**src/rtl/fp_add_normalize_if.sv**
```systemverilog
// Handshake and operand/result bundle for the FP add normalize/round stage.
// master drives operands and out_ready; slave is the normalize stage itself.
interface fp_add_normalize_if #(
  parameter int unsigned EXP_W  = 8,
  parameter int unsigned MANT_W = 23
);
  logic                    in_valid;
  logic                    in_ready;
  logic                    sign_a;
  logic                    sign_b;
  logic [EXP_W-1:0]        exponent_in;
  logic [MANT_W:0]         aligned_mantissa_a;
  logic [MANT_W:0]         aligned_mantissa_b;
  logic                    guard_in;
  logic                    round_in;
  logic                    sticky_in;
  logic                    out_valid;
  logic                    out_ready;
  logic [EXP_W+MANT_W:0]   result;
  logic                    overflow;
  logic                    underflow;

  modport master (
    output in_valid, sign_a, sign_b, exponent_in,
    output aligned_mantissa_a, aligned_mantissa_b,
    output guard_in, round_in, sticky_in, out_ready,
    input  in_ready, out_valid, result, overflow, underflow
  );

  modport slave (
    input  in_valid, sign_a, sign_b, exponent_in,
    input  aligned_mantissa_a, aligned_mantissa_b,
    input  guard_in, round_in, sticky_in, out_ready,
    output in_ready, out_valid, result, overflow, underflow
  );
endinterface

```
**src/rtl/fp_add_normalize.sv**
```systemverilog
// Add/subtract, normalize and RNE-round stage of the single-precision FP adder.
// Define FP_FAST_NORM_EN for a one-cycle LZC + barrel-shift normalize (same results).
module fp_add_normalize #(
  parameter int unsigned EXP_W  = 8,
  parameter int unsigned MANT_W = 23
) (
  input logic               clock,
  input logic               reset,
  fp_add_normalize_if.slave bus
);
  localparam int unsigned MW = MANT_W + 1;
  localparam int unsigned DW = MW + 3;
  localparam int unsigned XW = EXP_W + 1;
  localparam logic [XW-1:0] EXP_MAX = {1'b0, {EXP_W{1'b1}}};

  localparam logic [2:0] S_IDLE  = 3'd0;
  localparam logic [2:0] S_ADD   = 3'd1;
  localparam logic [2:0] S_NORM  = 3'd2;
  localparam logic [2:0] S_ROUND = 3'd3;
  localparam logic [2:0] S_DONE  = 3'd4;

  logic [2:0]            state;
  logic                  sa_q, sb_q, sr_q;
  logic [MW-1:0]         ma_q, mb_q;
  logic [2:0]            grs_q;
  logic [DW-1:0]         m_q;
  logic [XW-1:0]         ex_q;
  logic [EXP_W+MANT_W:0] result_q;
  logic                  ovf_q, unf_q;

  logic                  a_ge, l_sign, eff_sub;
  logic [DW-1:0]         lx, sx, add_m;
  logic [DW:0]           sum;
  logic [XW-1:0]         add_e;

  logic                  inc, rnd_ovf;
  logic [MW:0]           rnd;
  logic [MANT_W-1:0]     rnd_frac;
  logic [XW-1:0]         rnd_e;

  assign bus.in_ready  = (state == S_IDLE);
  assign bus.out_valid = (state == S_DONE);
  assign bus.result    = result_q;
  assign bus.overflow  = ovf_q;
  assign bus.underflow = unf_q;

  // GRS always belong to the smaller operand; equal mantissas arrive with GRS=0.
  always_comb begin
    a_ge    = (ma_q >= mb_q);
    l_sign  = a_ge ? sa_q : sb_q;
    eff_sub = sa_q ^ sb_q;
    lx      = {(a_ge ? ma_q : mb_q), 3'b000};
    sx      = {(a_ge ? mb_q : ma_q), grs_q};
    sum     = eff_sub ? ({1'b0, lx} - {1'b0, sx}) : ({1'b0, lx} + {1'b0, sx});
    add_m   = sum[DW] ? {sum[DW:2], sum[1] | sum[0]} : sum[DW-1:0];
    add_e   = ex_q + XW'(sum[DW]);
  end

  always_comb begin
    inc      = m_q[2] & (m_q[3] | m_q[1] | m_q[0]);
    rnd      = {1'b0, m_q[DW-1:3]} + (MW+1)'(inc);
    rnd_frac = rnd[MW] ? rnd[MW-1:1] : rnd[MANT_W-1:0];
    rnd_e    = ex_q + XW'(rnd[MW]);
    rnd_ovf  = (rnd_e >= EXP_MAX);
  end

`ifdef FP_FAST_NORM_EN
  localparam int unsigned LZW = $clog2(DW);
  logic [LZW-1:0] lzc;

  always_comb begin
    lzc = '0;
    for (int unsigned i = 0; i < DW; i++) begin
      if (m_q[i]) lzc = LZW'(DW - 1 - i);
    end
  end
`endif

  always_ff @(posedge clock) begin
    if (reset) begin
      state    <= S_IDLE;
      result_q <= '0;
      ovf_q    <= 1'b0;
      unf_q    <= 1'b0;
    end else begin
      case (state)
        S_IDLE: begin
          if (bus.in_valid) begin
            sa_q  <= bus.sign_a;
            sb_q  <= bus.sign_b;
            ma_q  <= bus.aligned_mantissa_a;
            mb_q  <= bus.aligned_mantissa_b;
            grs_q <= {bus.guard_in, bus.round_in, bus.sticky_in};
            ex_q  <= {1'b0, bus.exponent_in};
            state <= S_ADD;
          end
        end
        S_ADD: begin
          sr_q <= l_sign;
          if (sum == '0) begin
            result_q <= '0;
            ovf_q    <= 1'b0;
            unf_q    <= 1'b0;
            state    <= S_DONE;
          end else begin
            m_q   <= add_m;
            ex_q  <= add_e;
            state <= add_m[DW-1] ? S_ROUND : S_NORM;
          end
        end
        S_NORM: begin
`ifdef FP_FAST_NORM_EN
          if (XW'(lzc) >= ex_q) begin
            result_q <= {sr_q, {(EXP_W+MANT_W){1'b0}}};
            ovf_q    <= 1'b0;
            unf_q    <= 1'b1;
            state    <= S_DONE;
          end else begin
            m_q   <= m_q << lzc;
            ex_q  <= ex_q - XW'(lzc);
            state <= S_ROUND;
          end
`else
          // Flush before the shift that would take the exponent to zero.
          if (ex_q <= XW'(1)) begin
            result_q <= {sr_q, {(EXP_W+MANT_W){1'b0}}};
            ovf_q    <= 1'b0;
            unf_q    <= 1'b1;
            state    <= S_DONE;
          end else begin
            m_q  <= m_q << 1;
            ex_q <= ex_q - XW'(1);
            if (m_q[DW-2]) state <= S_ROUND;
          end
`endif
        end
        S_ROUND: begin
          if (rnd_ovf) begin
            result_q <= {sr_q, {EXP_W{1'b1}}, {MANT_W{1'b0}}};
          end else begin
            result_q <= {sr_q, rnd_e[EXP_W-1:0], rnd_frac};
          end
          ovf_q <= rnd_ovf;
          unf_q <= 1'b0;
          state <= S_DONE;
        end
        S_DONE: begin
          if (bus.out_ready) state <= S_IDLE;
        end
        default: state <= S_IDLE;
      endcase
    end
  end
endmodule

```
**src/flat_wrapper.sv**
```systemverilog
// flat-port wrapper written by rule: the top's interface ports become plain ports
module fp_add_normalize_flat 
#(
  parameter int unsigned EXP_W  = 8,
  parameter int unsigned MANT_W = 23
)
  (clock, reset, bus_in_valid, bus_sign_a, bus_sign_b, bus_exponent_in, bus_aligned_mantissa_a, bus_aligned_mantissa_b, bus_guard_in, bus_round_in, bus_sticky_in, bus_out_ready, bus_in_ready, bus_out_valid, bus_result, bus_overflow, bus_underflow);
  fp_add_normalize_if #(.EXP_W(EXP_W), .MANT_W(MANT_W)) bus_i ();
  input logic clock;
  input logic reset;
  input wire logic [$bits(bus_i.in_valid)-1:0] bus_in_valid;
  input wire logic [$bits(bus_i.sign_a)-1:0] bus_sign_a;
  input wire logic [$bits(bus_i.sign_b)-1:0] bus_sign_b;
  input wire logic [$bits(bus_i.exponent_in)-1:0] bus_exponent_in;
  input wire logic [$bits(bus_i.aligned_mantissa_a)-1:0] bus_aligned_mantissa_a;
  input wire logic [$bits(bus_i.aligned_mantissa_b)-1:0] bus_aligned_mantissa_b;
  input wire logic [$bits(bus_i.guard_in)-1:0] bus_guard_in;
  input wire logic [$bits(bus_i.round_in)-1:0] bus_round_in;
  input wire logic [$bits(bus_i.sticky_in)-1:0] bus_sticky_in;
  input wire logic [$bits(bus_i.out_ready)-1:0] bus_out_ready;
  output wire logic [$bits(bus_i.in_ready)-1:0] bus_in_ready;
  output wire logic [$bits(bus_i.out_valid)-1:0] bus_out_valid;
  output wire logic [$bits(bus_i.result)-1:0] bus_result;
  output wire logic [$bits(bus_i.overflow)-1:0] bus_overflow;
  output wire logic [$bits(bus_i.underflow)-1:0] bus_underflow;
  assign bus_i.in_valid = bus_in_valid;
  assign bus_i.sign_a = bus_sign_a;
  assign bus_i.sign_b = bus_sign_b;
  assign bus_i.exponent_in = bus_exponent_in;
  assign bus_i.aligned_mantissa_a = bus_aligned_mantissa_a;
  assign bus_i.aligned_mantissa_b = bus_aligned_mantissa_b;
  assign bus_i.guard_in = bus_guard_in;
  assign bus_i.round_in = bus_round_in;
  assign bus_i.sticky_in = bus_sticky_in;
  assign bus_i.out_ready = bus_out_ready;
  assign bus_in_ready = bus_i.in_ready;
  assign bus_out_valid = bus_i.out_valid;
  assign bus_result = bus_i.result;
  assign bus_overflow = bus_i.overflow;
  assign bus_underflow = bus_i.underflow;
  fp_add_normalize #(.EXP_W(EXP_W), .MANT_W(MANT_W)) u_core (.clock(clock), .reset(reset), .bus(bus_i));
endmodule
```
**config.mk**
```make
export PLATFORM = asap7
export DESIGN_NAME = fp_add_normalize_flat
export DESIGN_NICKNAME = d
export VERILOG_FILES = /design/src/rtl/fp_add_normalize_if.sv /design/src/rtl/fp_add_normalize.sv /design/src/flat_wrapper.sv
export SDC_FILE = /design/constraint.sdc
export NUM_CORES = 1
export LEC_CHECK = 0
export BUFFER_PORTS_ARGS = -buffer_cell BUFx2_ASAP7_75t_R
export CAP_MARGIN = 20
export CORE_UTILIZATION = 40
export CORNER = TC
export DETAILED_ROUTE_END_ITERATION = 8
export HOLD_SLACK_MARGIN = 5.0
export PLACE_DENSITY_LB_ADDON = 0.2
export SLEW_MARGIN = 20
export SYNTH_ARGS = -nofsm -noshare
export SYNTH_HDL_FRONTEND = slang
export SYNTH_SLANG_ARGS = --single-unit
```
**constraint.sdc**
```tcl
# times in ps, capacitances in fF
create_clock -name clock -period 1008 [get_ports clock]
set_input_delay 50.4 -clock clock [delete_from_list [all_inputs] [get_ports clock]]
set_output_delay 50.4 -clock clock [all_outputs]
set_load 2 [all_outputs]
```
=== Yosys cells after proc, flatten, opt, wreduce, memory -nomap -nowiden ===
Cells that the tools add are included.

* $lt $le $gt $ge: 3
* Mux-type cells: 29
* Bitwise operators: 6
* Reductions and logical operators: 11
* Add/sub/neg operators: 6
* Equality and inequality tests: 11

{| class="wikitable"
|+ Operators by type and width
! operator !! number
|-
| one-hot mux 32 bit (3 select lines) || 1
|-
| 2-to-1 mux 27 bit || 3
|-
| 2-to-1 mux 32 bit || 2
|-
| one-hot mux 27 bit (2 select lines) || 1
|-
| 2-to-1 mux 24 bit || 2
|-
| 2-to-1 mux 31 bit || 1
|-
| adder 27 x 27 -> 28 bit || 1
|-
| logical NOT 28 bit || 1
|-
| 2-to-1 mux 28 bit || 1
|-
| subtractor 27 x 27 -> 28 bit || 1
|-
| 2-to-1 mux 9 bit || 3
|-
| one-hot mux 9 bit (3 select lines) || 1
|-
| adder 24 x 1 -> 25 bit || 1
|-
| >= comparator 24 bit || 1
|-
| 2-to-1 mux 23 bit || 1
|-
| adder 9 x 1 -> 9 bit || 2
|-
| 2-to-1 mux 3 bit || 5
|-
| one-hot mux 3 bit (5 select lines) || 1
|-
| >= comparator 9 x 8 -> 1 bit, second input constant || 1
|-
| <= comparator 9 x 1 -> 1 bit, second input constant || 1
|-
| AND reduction 3 bit || 3
|-
| subtractor 9 x 1 -> 9 bit, second input constant || 1
|-
| != test 2 bit, second input constant || 4
|-
| == test 3 x 2 -> 1 bit, second input constant || 2
|-
| other kinds (16) || 25
|}

* Word-level logic and storage cells: 78
* Output and inout port bits: 36
* Flip-flop bits (word level): 127

=== Depth between registers and ports, before layout ===
Gate-level depths: netlist of run 1.

* Depth after elaboration: 9
* Mapped depth: 21
* Mapped depth without buffers: 16

=== Worst setup path after synthesis of run 1 ===
Ideal clock, no wire load.

* Path kind: register to register
* Start point: register u_core.mb_q[13]
* End point: register u_core.m_q[14]
* Path slack: 302.9 ps
* Stages on the path, launching flop included: 21
* Data required time: 986.6 ps
* Library setup time: 21.4 ps
* Arrival: 683.7 ps
* Clock period less this slack: 705.1 ps
* Cell sequence: DFFHQNx1 > XNOR2x2 > AND2x2 > OR3x1 > OA211x2 > OA21x2 > OR3x1 > BUFx6f > BUFx12f > AO21x1 > AOI211x1 > OA211x2 > NOR2x1 > OR4x1 > OR5x1 > OR5x1 > BUFx6f > AOI21x1 > INVx3 > BUFx12f > AOI21x1

* Word-level cells in the longest chain between the ends: 7
* Elaborated cells on any way between the ends: 12
* Classes of those cells: 2 x add/sub; 1 x order compare; 1 x eq/ne; 6 x mux; 2 x reduce/logical

{| class="wikitable"
|+ Ends and longest elaborated chain
! what !! line !! RTL
|-
| from (decl) || fp_add_normalize.sv:24 || <nowiki>logic [MW-1:0] ma_q, mb_q;</nowiki>
|-
| from (signal assigned) || fp_add_normalize.sv:92 || <nowiki>mb_q <= bus.aligned_mantissa_b;</nowiki>
|-
| >= comparator 24 bit || fp_add_normalize.sv:49 || <nowiki>a_ge = (ma_q >= mb_q);</nowiki>
|-
| 2-to-1 mux 24 bit (on tied branches) || fp_add_normalize.sv:52, fp_add_normalize.sv:53 ||
|-
| adder 27 x 27 -> 28 bit / subtractor 27 x 27 -> 28 bit (equally long branches) || fp_add_normalize.sv:54 || <nowiki>sum = eff_sub ? ({1'b0, lx} - {1'b0, sx}) : ({1'b0, lx} + {1'b0, sx});</nowiki>
|-
| 2-to-1 mux 28 bit (*) || fp_add_normalize.sv:54 ||
|-
| logical NOT 28 bit / 2-to-1 mux 27 bit (equally long branches) || fp_add_normalize.sv:100, fp_add_normalize.sv:55 ||
|-
| != test 2 bit (no source line) / 2-to-1 mux 27 bit (equally long branches) || -- ||
|-
| AND reduction 4 bit (no source line) / one-hot mux 27 bit (2 select lines) (equally long branches) || -- ||
|-
| to (signal assigned) || fp_add_normalize.sv:106 || <nowiki>m_q <= add_m;</nowiki>
|-
| to (signal assigned) || fp_add_normalize.sv:131 || <nowiki>m_q <= m_q << 1;</nowiki>
|-
| to (decl) || fp_add_normalize.sv:26 || <nowiki>logic [DW-1:0] m_q;</nowiki>
|}

Every way passes the cells marked *; elsewhere a longest branch is shown, timed or not. The select of a mux whose other input is x is not followed.
A chain may end at the register's enable or synchronous reset.

=== Worst setup path after layout of run 1 ===
* Start point: register u_core.mb_q[22]
* End point: register u_core.m_q[22]

The elaborated chain is that of the path after synthesis.

==> results of run 1 <==
what timing repair did:
item,CTS,global route
endpoints found under the setup margin,0,0
hold endpoints to repair,55,2
hold buffers,108,2
routing by layer:
layer | track usage | wire [um]
M2 | 0.219 | 1670
M3 | 0.183 | 1900
M4 | 0.0245 | 255
M5 | 0.0167 | 70
M6 | 0 | 0
M7 | 0 | 0
cell usage in the layout (no fill, tap or decap), types with 2 or more instances in the layout:
master,netlist,layout
DFFHQNx1,127,127
BUFx4f,3,5
XNOR2x1,3,3
OAI21x1,30,30
MAJx2,31,31
AO221x1,9,9
INVx1,139,139
AND4x1,24,24
OR5x1,12,12
BUFx3,14,8
AO21x1,136,136
AO211x2,23,23
OR4x1,30,30
XNOR2x2,51,51
OA22x2,5,5
INVx5,0,2
BUFx24,0,4
XOR2x2,10,10
AO32x1,12,12
NAND3x1,9,9
INVx3,1,2
OA21x2,55,55
BUFx2,92,212
AND2x2,73,73
OR3x1,95,95
AO22x1,14,14
BUFx10,0,19
AO31x2,6,6
AOI21x1,58,58
OA211x2,57,57
AND5x1,10,10
NOR2x1,89,89
AND3x1,51,51
NAND2x1,90,90
OR2x2,50,50
OA31x2,14,14
NOR3x1,9,9
OAI22x1,2,2
AND2x4,3,3
AOI211x1,27,27
through the flow:
step | setup slack (ps) | area [um^2]
detailed placement | 176 | 176
global placement | 179 | 176
global route | 138 | 191
CTS | 165 | 190
floorplan | 303 | 173
finish | 166 | 191
cell families (layout without fill, tap and decap cells):
logic type	after synthesis	in the layout	share of synthesized area
AND/OR/NAND/NOR	545	545	0.292
AO/OA/AOI/OAI	454	454	0.322
buffers and inverters	254	392	0.0890
flip-flops	127	127	0.214
XOR/XNOR	64	64	0.0596
adder cells (fa/ha/maj)	31	31	0.0235
worst max-delay path: stages, from the launching register on:
cell and delay, ps:
DFFHQNx1 83, XNOR2x2 51, AND4x1 46, AND4x1 51
AND2x4 29, AND2x4 28, OR3x1 78, AO211x2 57
OA211x2 40, OR4x1 29, AOI221x1 20, BUFx3 54
OR5x1 59, OR5x1 48, AOI21x1 63, INVx3 53
AO21x1 35
final cells by class:
class / instances / area, um^2
tap: 152 / 4.43
fill: 2265 / 235
clock inverter: 3 / 0.277
multi-input combinational: 1094 / 121
clock buffer: 29 / 5.82
timing repair buffer: 220 / 16.7
inverter: 140 / 6.15
sequential: 127 / 37.0
worst max path at each step:
stage,end,slack [ps],startpoint
floorplan,u_core.m_q[14],303,u_core.mb_q[13]
global placement,u_core.ex_q[5],179,u_core.mb_q[22]
detailed placement,u_core.ex_q[7],176,u_core.mb_q[22]
CTS,u_core.ex_q[7],165,u_core.mb_q[22]
global route,u_core.m_q[26],138,u_core.mb_q[22]
finish,u_core.m_q[22],166,u_core.mb_q[22]
registers in the layout, summed over array words and instances (netlist names):
signal                count
u_core.bus.result        32
u_core.grs_q              3
u_core.sa_q               1
u_core.bus.overflow       1
u_core.ma_q              24
u_core.m_q               27
u_core.bus.underflow      1
u_core.sb_q               1
u_core.sr_q               1
u_core.mb_q              24
u_core.ex_q               9
u_core.state              3
==> impl_metrics.toml, run 1 <==
[synth]
syn_avg_cell_area_um2 = 0.117
ys_async_sr_fraction = 0
yosysWarnings = 1
yosys_register_bits = 127
seq_area_frac_synth = 0.214
synth_cells = 1475
ys_types = 45
ys_top_cells_by_area = "DFFHQNx1, AO21x1, OR3x1"
yosysTopAreaCell = "DFFHQNx1"
postSynthNetCount = 1540
synth_most_common_cell = "INVx1"
synth_top_area_frac = 0.214
synthFlopType = "DFFHQNx1"
yosys-top-cells-count = "INVx1, AO21x1, DFFHQNx1, OR3x1, BUFx2"
netlist_area_um2 = 173

[worst_setup_path]
crit_fanout = 28
r2r-start = "u_core.mb_q[22]"
path_class = "reg2reg"
critical_path_required_ps = 1089
r2r_setup_slack_ps = 166
rr_endpoint = "u_core.m_q[22]"
arrival_ps = 923
worst_setup_path_end_kind = "register"
start_kind = "register"
reg2reg_depth = 16

[grt]
grt_pass1_vias = 12100
gr-usage-all-layers = 0.0912
grt-ovfl-total = 0
grt_pass1_wl_mm = 6.09
grt_max_degree = 89

[clock_network]
numCtsBuffers = 17
cts_resized = 0
cts_tree = "done"
cts_buffer_depth = 2
clkSinkCount = 127
root_buffer = "BUFx4"
cts_setup_buffers = 0
htree_levels = 4
clk_latency_ps = 89
clk_pin_slew_worst_paths_ps = 16

[sta]
rsz0062_at_grt = "false"
clock_skew_ps = 5.55
hold_violations = 0
slew_violations = 0
fin_hold_ws_ps = 16.5
relSlewSlack = 0.334
finalCritPeriodShare = 0.835
tns_ps = 0
min_period_ps = 842
setup_violations = 0
clock.fmax_ghz = 1.19
tightest_slew_ps = 213

[status]
status = "complete, no violations"

[die]
die_x_um = 22.8
fp.coreArea_um2 = 426
initial_core_util = 0.407
die_area_um2 = 520
die_h_um = 22.8
rows = 76
ios = 101

[detailed_routing]
via_per_inst = 7.60
num_vias = 13400
drc_errors = 0
ant_nets = 0
wl_mm = 3.90
wl_per_cell_um = 2.21
drt_iter0_drc = 356
drt_first_pass_iters = 4

[finish]
drive_gt1_frac = 0.394
layout.cells.non_filler = 1765
areaGrowthSynthToFinish_pct = 10.4
final_nets = 1665
post-route-util = 0.449
num_antenna_cells = 0

[place]
io_buffers = 100
hpwl_mm = 2.98
place_congestion = 0.603
placed_cells = 1622

[flow_run]
cap_violations = 0

[worst_hold_path]
hold_end = "u_core.mb_q[21]"
hold_class = "in2reg"
min_path_cells = 4
min-delay-start = "bus_aligned_mantissa_b[21]"
Power of run 1 is left out: the tool's default activity adds up to more than one toggle a clock period on the data nets, which glitch-free logic cannot reach.
==> run 2, diff against run 1 <==
- clock period: 1008 -> 720 ps (I/O delays scaled with it)
==> impl_metrics.toml, run 2 (synthesized netlist as in run 1, its figures left out) <==
[status]
status = "complete, no violations"

[finish]
largest_register_ffs = 32
drive_gt1_frac = 0.448
final_cell_mix = "BUFx2, INVx1, AO21x1, DFFHQNx1, OR3x1"
post-route-util = 0.480
num_antenna_cells = 0
final_common_cell = "BUFx2"
final_nets = 1808
areaGrowthSynthToFinish_pct = 17.9

[worst_setup_path]
worst_setup_path_end_kind = "register"
critical_path_required_ps = 803
arrival_ps = 789
start_kind = "register"
path_class = "reg2reg"
crit_fanout = 27
startpoint = "u_core.ma_q[6]"
r2r-start = "u_core.ma_q[6]"

[detailed_routing]
via_per_inst = 7.32
num_vias = 14000
drc_errors = 0
drt_iter0_drc = 280
wl_per_cell_um = 2.09
wl_mm = 3.98
ant_nets = 0
drt_first_pass_iters = 4

[die]
die_area_um2 = 520
die_x_um = 22.8
fp.coreArea_um2 = 426
initial_core_util = 0.407
rows = 76
ios = 101
die_h_um = 22.8

[clock_network]
clk_latency_ps = 96
clkSinkCount = 127
cts_buffer_depth = 2
root_buffer = "BUFx4"
clk_pin_slew_worst_paths_ps = 18
cts_tree = "done"
htree_levels = 4
numCtsBuffers = 17

[place]
io_buffers = 100
hpwl_mm = 3.04
place_congestion = 0.598

[worst_hold_path]
hold_class = "in2reg"
min-delay-start = "bus_aligned_mantissa_a[9]"

[sta]
setup_violations = 0
tightest_slew_ps = 200
slew_violations = 0
hold_violations = 0
clock.fmax_ghz = 1.42
min_period_ps = 707
finalCritPeriodShare = 0.981
relSlewSlack = 0.375
tns_ps = 0
clock_skew_ps = 15.3
rsz0062_at_grt = "false"

[grt]
grt-ovfl-total = 0
grt_pass1_vias = 12900
gr-usage-all-layers = 0.0932
grt_pass1_wl_mm = 6.28
grt_max_degree = 47

[flow_run]
cap_violations = 0
run 2: final cells by class:
class	count	area, um^2
clock buffers	19	4.24
flip-flops and latches	127	37.1
fillers	2374	221
multi-input cells	1094	121
clock inverters	13	2.89
inverters	140	6.15
repair buffers	363	28.4
well taps	152	4.43
run 2: path summary, 6_finish.rpt:
kind         slack (ps)  cells past startpoint               endpoint
max                  13                     17         u_core.m_q[13]
min                  11                      5         u_core.ma_q[9]
max reg2reg          13                     17         u_core.m_q[13]
min reg2reg          62                      2  u_core.bus.result[14]
run 2: routing by layer:
metal,track usage,routed length [um]
M7,0,0
M6,0,0
M5,0.0168,64
M4,0.0204,254
M3,0.193,1970
M2,0.221,1690
run 2: timing repair:
action                     CTS  global route
setup buffers                0            16
resized for setup            2            13
hold endpoints to repair    63             3
hold buffers               171             3
pin swaps                    0             3
setup endpoints to repair    1            66
gates cloned                 0             2
run 2: critical path, stage by stage, from the launching register on:
cell	delay, ps
DFFHQNx1	62
BUFx3	28
XNOR2x2	49
AND3x1	28
AO221x2	49
AND2x4	33
OR3x1	34
BUFx3	29
AO221x1	34
AO211x2	30
AO32x1	38
XOR2x2	31
OR4x1	34
OR5x1	48
OR5x1	53
BUFx5	46
AO211x2	30
OA31x2	25
run 2: stage by stage:
stage	hold WS (ps)	setup WS, ps	instances	area, um^2
3_5_place_dp	61.0	0.876	1682	182
6_report	10.7	13.4	1908	204
2_1_floorplan	44.2	14.9	1475	173
4_1_cts	5.32	0.188	1885	202
3_3_place_gp	60.8	8.00	1682	182
5_1_grt	5.03	0.451	1908	204
Power of run 2 is left out for the same reason.
==> run 3, diff against run 2 <==
- ABC_AREA: not set -> 1
==> impl_metrics.toml, run 3 <==
[status]
status = "complete, no violations"

[sta]
hold_violations = 0
finalCritPeriodShare = 0.964
setup_slack_ps = 26.1
tns_ps = 0
clock.fmax_ghz = 1.44
min_period_ps = 694
relSlewSlack = 0.286
slew_violations = 0
clock_skew_ps = 14.3
tightest_slew_ps = 229
setup_violations = 0

[synth]
yosys-top-cells-count = "NOR2x1, INVx1, NAND2x1, AO21x1, OAI21x1"
synth_cells = 1686
synthFlopType = "DFFHQNx1"
syn_avg_cell_area_um2 = 0.112
netlist_area_um2 = 189
ys_types = 41
synth_most_common_cell = "NOR2x1"
synth_top_area_frac = 0.196
seq_area_frac_synth = 0.196
yosys_register_bits = 127
yosysWarnings = 1
yosysTopAreaCell = "DFFHQNx1"
postSynthNetCount = 1751
ys_top_cells_by_area = "DFFHQNx1, NOR2x1, NAND2x1"
ys_async_sr_fraction = 0

[worst_setup_path]
path_class = "reg2reg"
r2r-start = "u_core.ma_q[19]"
crit_fanout = 15
rr_endpoint = "u_core.bus.result[0]"
start_kind = "register"
r2r_setup_slack_ps = 26
cp-endpoint = "u_core.bus.result[0]"
worst_setup_path_end_kind = "register"
arrival_ps = 758
startpoint = "u_core.ma_q[19]"
reg2reg_depth = 26
critical_path_required_ps = 784

[detailed_routing]
wl_per_cell_um = 1.87
drc_errors = 0
via_per_inst = 6.61
num_vias = 14200
drt_iter0_drc = 209
wl_mm = 4.00
ant_nets = 0
drt_first_pass_iters = 4

[place]
post-place-ws_ps = 5.02
io_buffers = 100
hpwl_mm = 3.24
place_congestion = 0.579
place_area_um2 = 200

[finish]
largest_register_ffs = 32
areaGrowthSynthToFinish_pct = 17.3
fillers = 2568
drive_gt1_frac = 0.312
final_cell_mix = "BUFx2, NOR2x1, INVx1, NAND2x1, AO21x1"
finalInstanceArea_um2 = 221
num_antenna_cells = 0
final_common_cell = "BUFx2"
final_nets = 2034

[die]
die_area_um2 = 563
die_h_um = 23.7
rows = 80
ios = 101
die_x_um = 23.7
fp.coreArea_um2 = 468
initial_core_util = 0.404

[clock_network]
clkSinkCount = 127
clk_latency_ps = 89
cts_buffer_depth = 2
htree_levels = 4
cts_tree = "done"
clk_pin_slew_worst_paths_ps = 13
root_buffer = "BUFx8"
numCtsBuffers = 17

[grt]
gr-usage-all-layers = 0.0888
grt_pass1_wl_mm = 6.46
grt-ovfl-total = 0
grt_pass1_vias = 13400
grt_max_degree = 39

[flow_run]
cap_violations = 0

[worst_hold_path]
hold_class = "in2reg"
-- run 3: repair_timing --
item / in CTS / in global routing
hold buffers: 161 / 0
setup buffers: 0 / 13
endpoints found under the setup margin: 35 / 68
gates cloned: 0 / 2
resized for setup: 8 / 9
hold endpoints to repair: 61 / 0
pin swaps: 2 / 2
-- run 3: how the worst min path moves through the flow --
stage	endpoint	cells after the start	startpoint
4_1_cts	u_core.bus.overflow	5	reset
5_1_grt	u_core.ma_q[22]	4	bus_aligned_mantissa_a[22]
3_5_place_dp	u_core.m_q[9]	1	u_core.m_q[9]
2_1_floorplan	u_core.ma_q[7]	1	bus_aligned_mantissa_a[7]
3_3_place_gp	u_core.m_q[11]	1	u_core.m_q[11]
6_report	u_core.bus.overflow	5	reset
-- run 3: cell families after synthesis --
family,synth area share
AO/OA/AOI/OAI,0.275
XOR/XNOR,0.0705
adder cells (fa/ha/maj),0.000695
buffers and inverters,0.0905
flip-flops,0.196
AND/OR/NAND/NOR,0.367
-- run 3: metal layers --
layer / vias up / routed length [um] / GRT usage
M7: - / 0 / 0
M1: 6017 / - / -
M6: 0 / 0 / 0
M4: 63 / 224 / 0.0199
M2: 7605 / 1730 / 0.213
M5: 0 / 81 / 0.0223
M3: 470 / 1960 / 0.176
-- run 3: cell type report --
class | count | area [um^2] | share of cell area
clock inverters | 8 | 0.758 | 0.00343
multi-input cells | 1255 | 135 | 0.609
flip-flops and latches | 127 | 37.1 | 0.168
inverters | 223 | 9.87 | 0.0446
clock buffers | 23 | 6.91 | 0.0312
well taps | 160 | 4.67 | 0.0211
repair buffers | 345 | 27.3 | 0.123
-- run 3: per-stage QoR --
step,hold WS (ps),std cells,utilization
finish,9.20,2141,0.473
global route,5.28,2141,0.473
CTS,7.51,2126,0.469
detailed placement,52.0,1934,0.427
global placement,51.5,1934,0.427
floorplan,44.2,1686,-
-- run 3: critical path, stage by stage (launching register included) --
cell	delay, ps
DFFHQNx2	73
XOR2x2	48
NOR2x2	18
NAND2x2	26
NOR2x2	23
INVx2	15
OAI21x1	18
BUFx3	41
NOR3x1	25
NOR2x1	21
OAI21x1	19
NOR2x1	23
INVx1	16
OAI21x1	18
NOR2x1	15
OAI21x1	19
NOR2x2	19
NOR2x1	15
NAND2x1	19
AOI21x1	21
NAND3x1	25
NOR2x1	16
AOI21x1	35
BUFx6f	30
BUFx12	26
NAND3x1	15
AOI21x1	15
Power of run 3 is left out for the same reason.
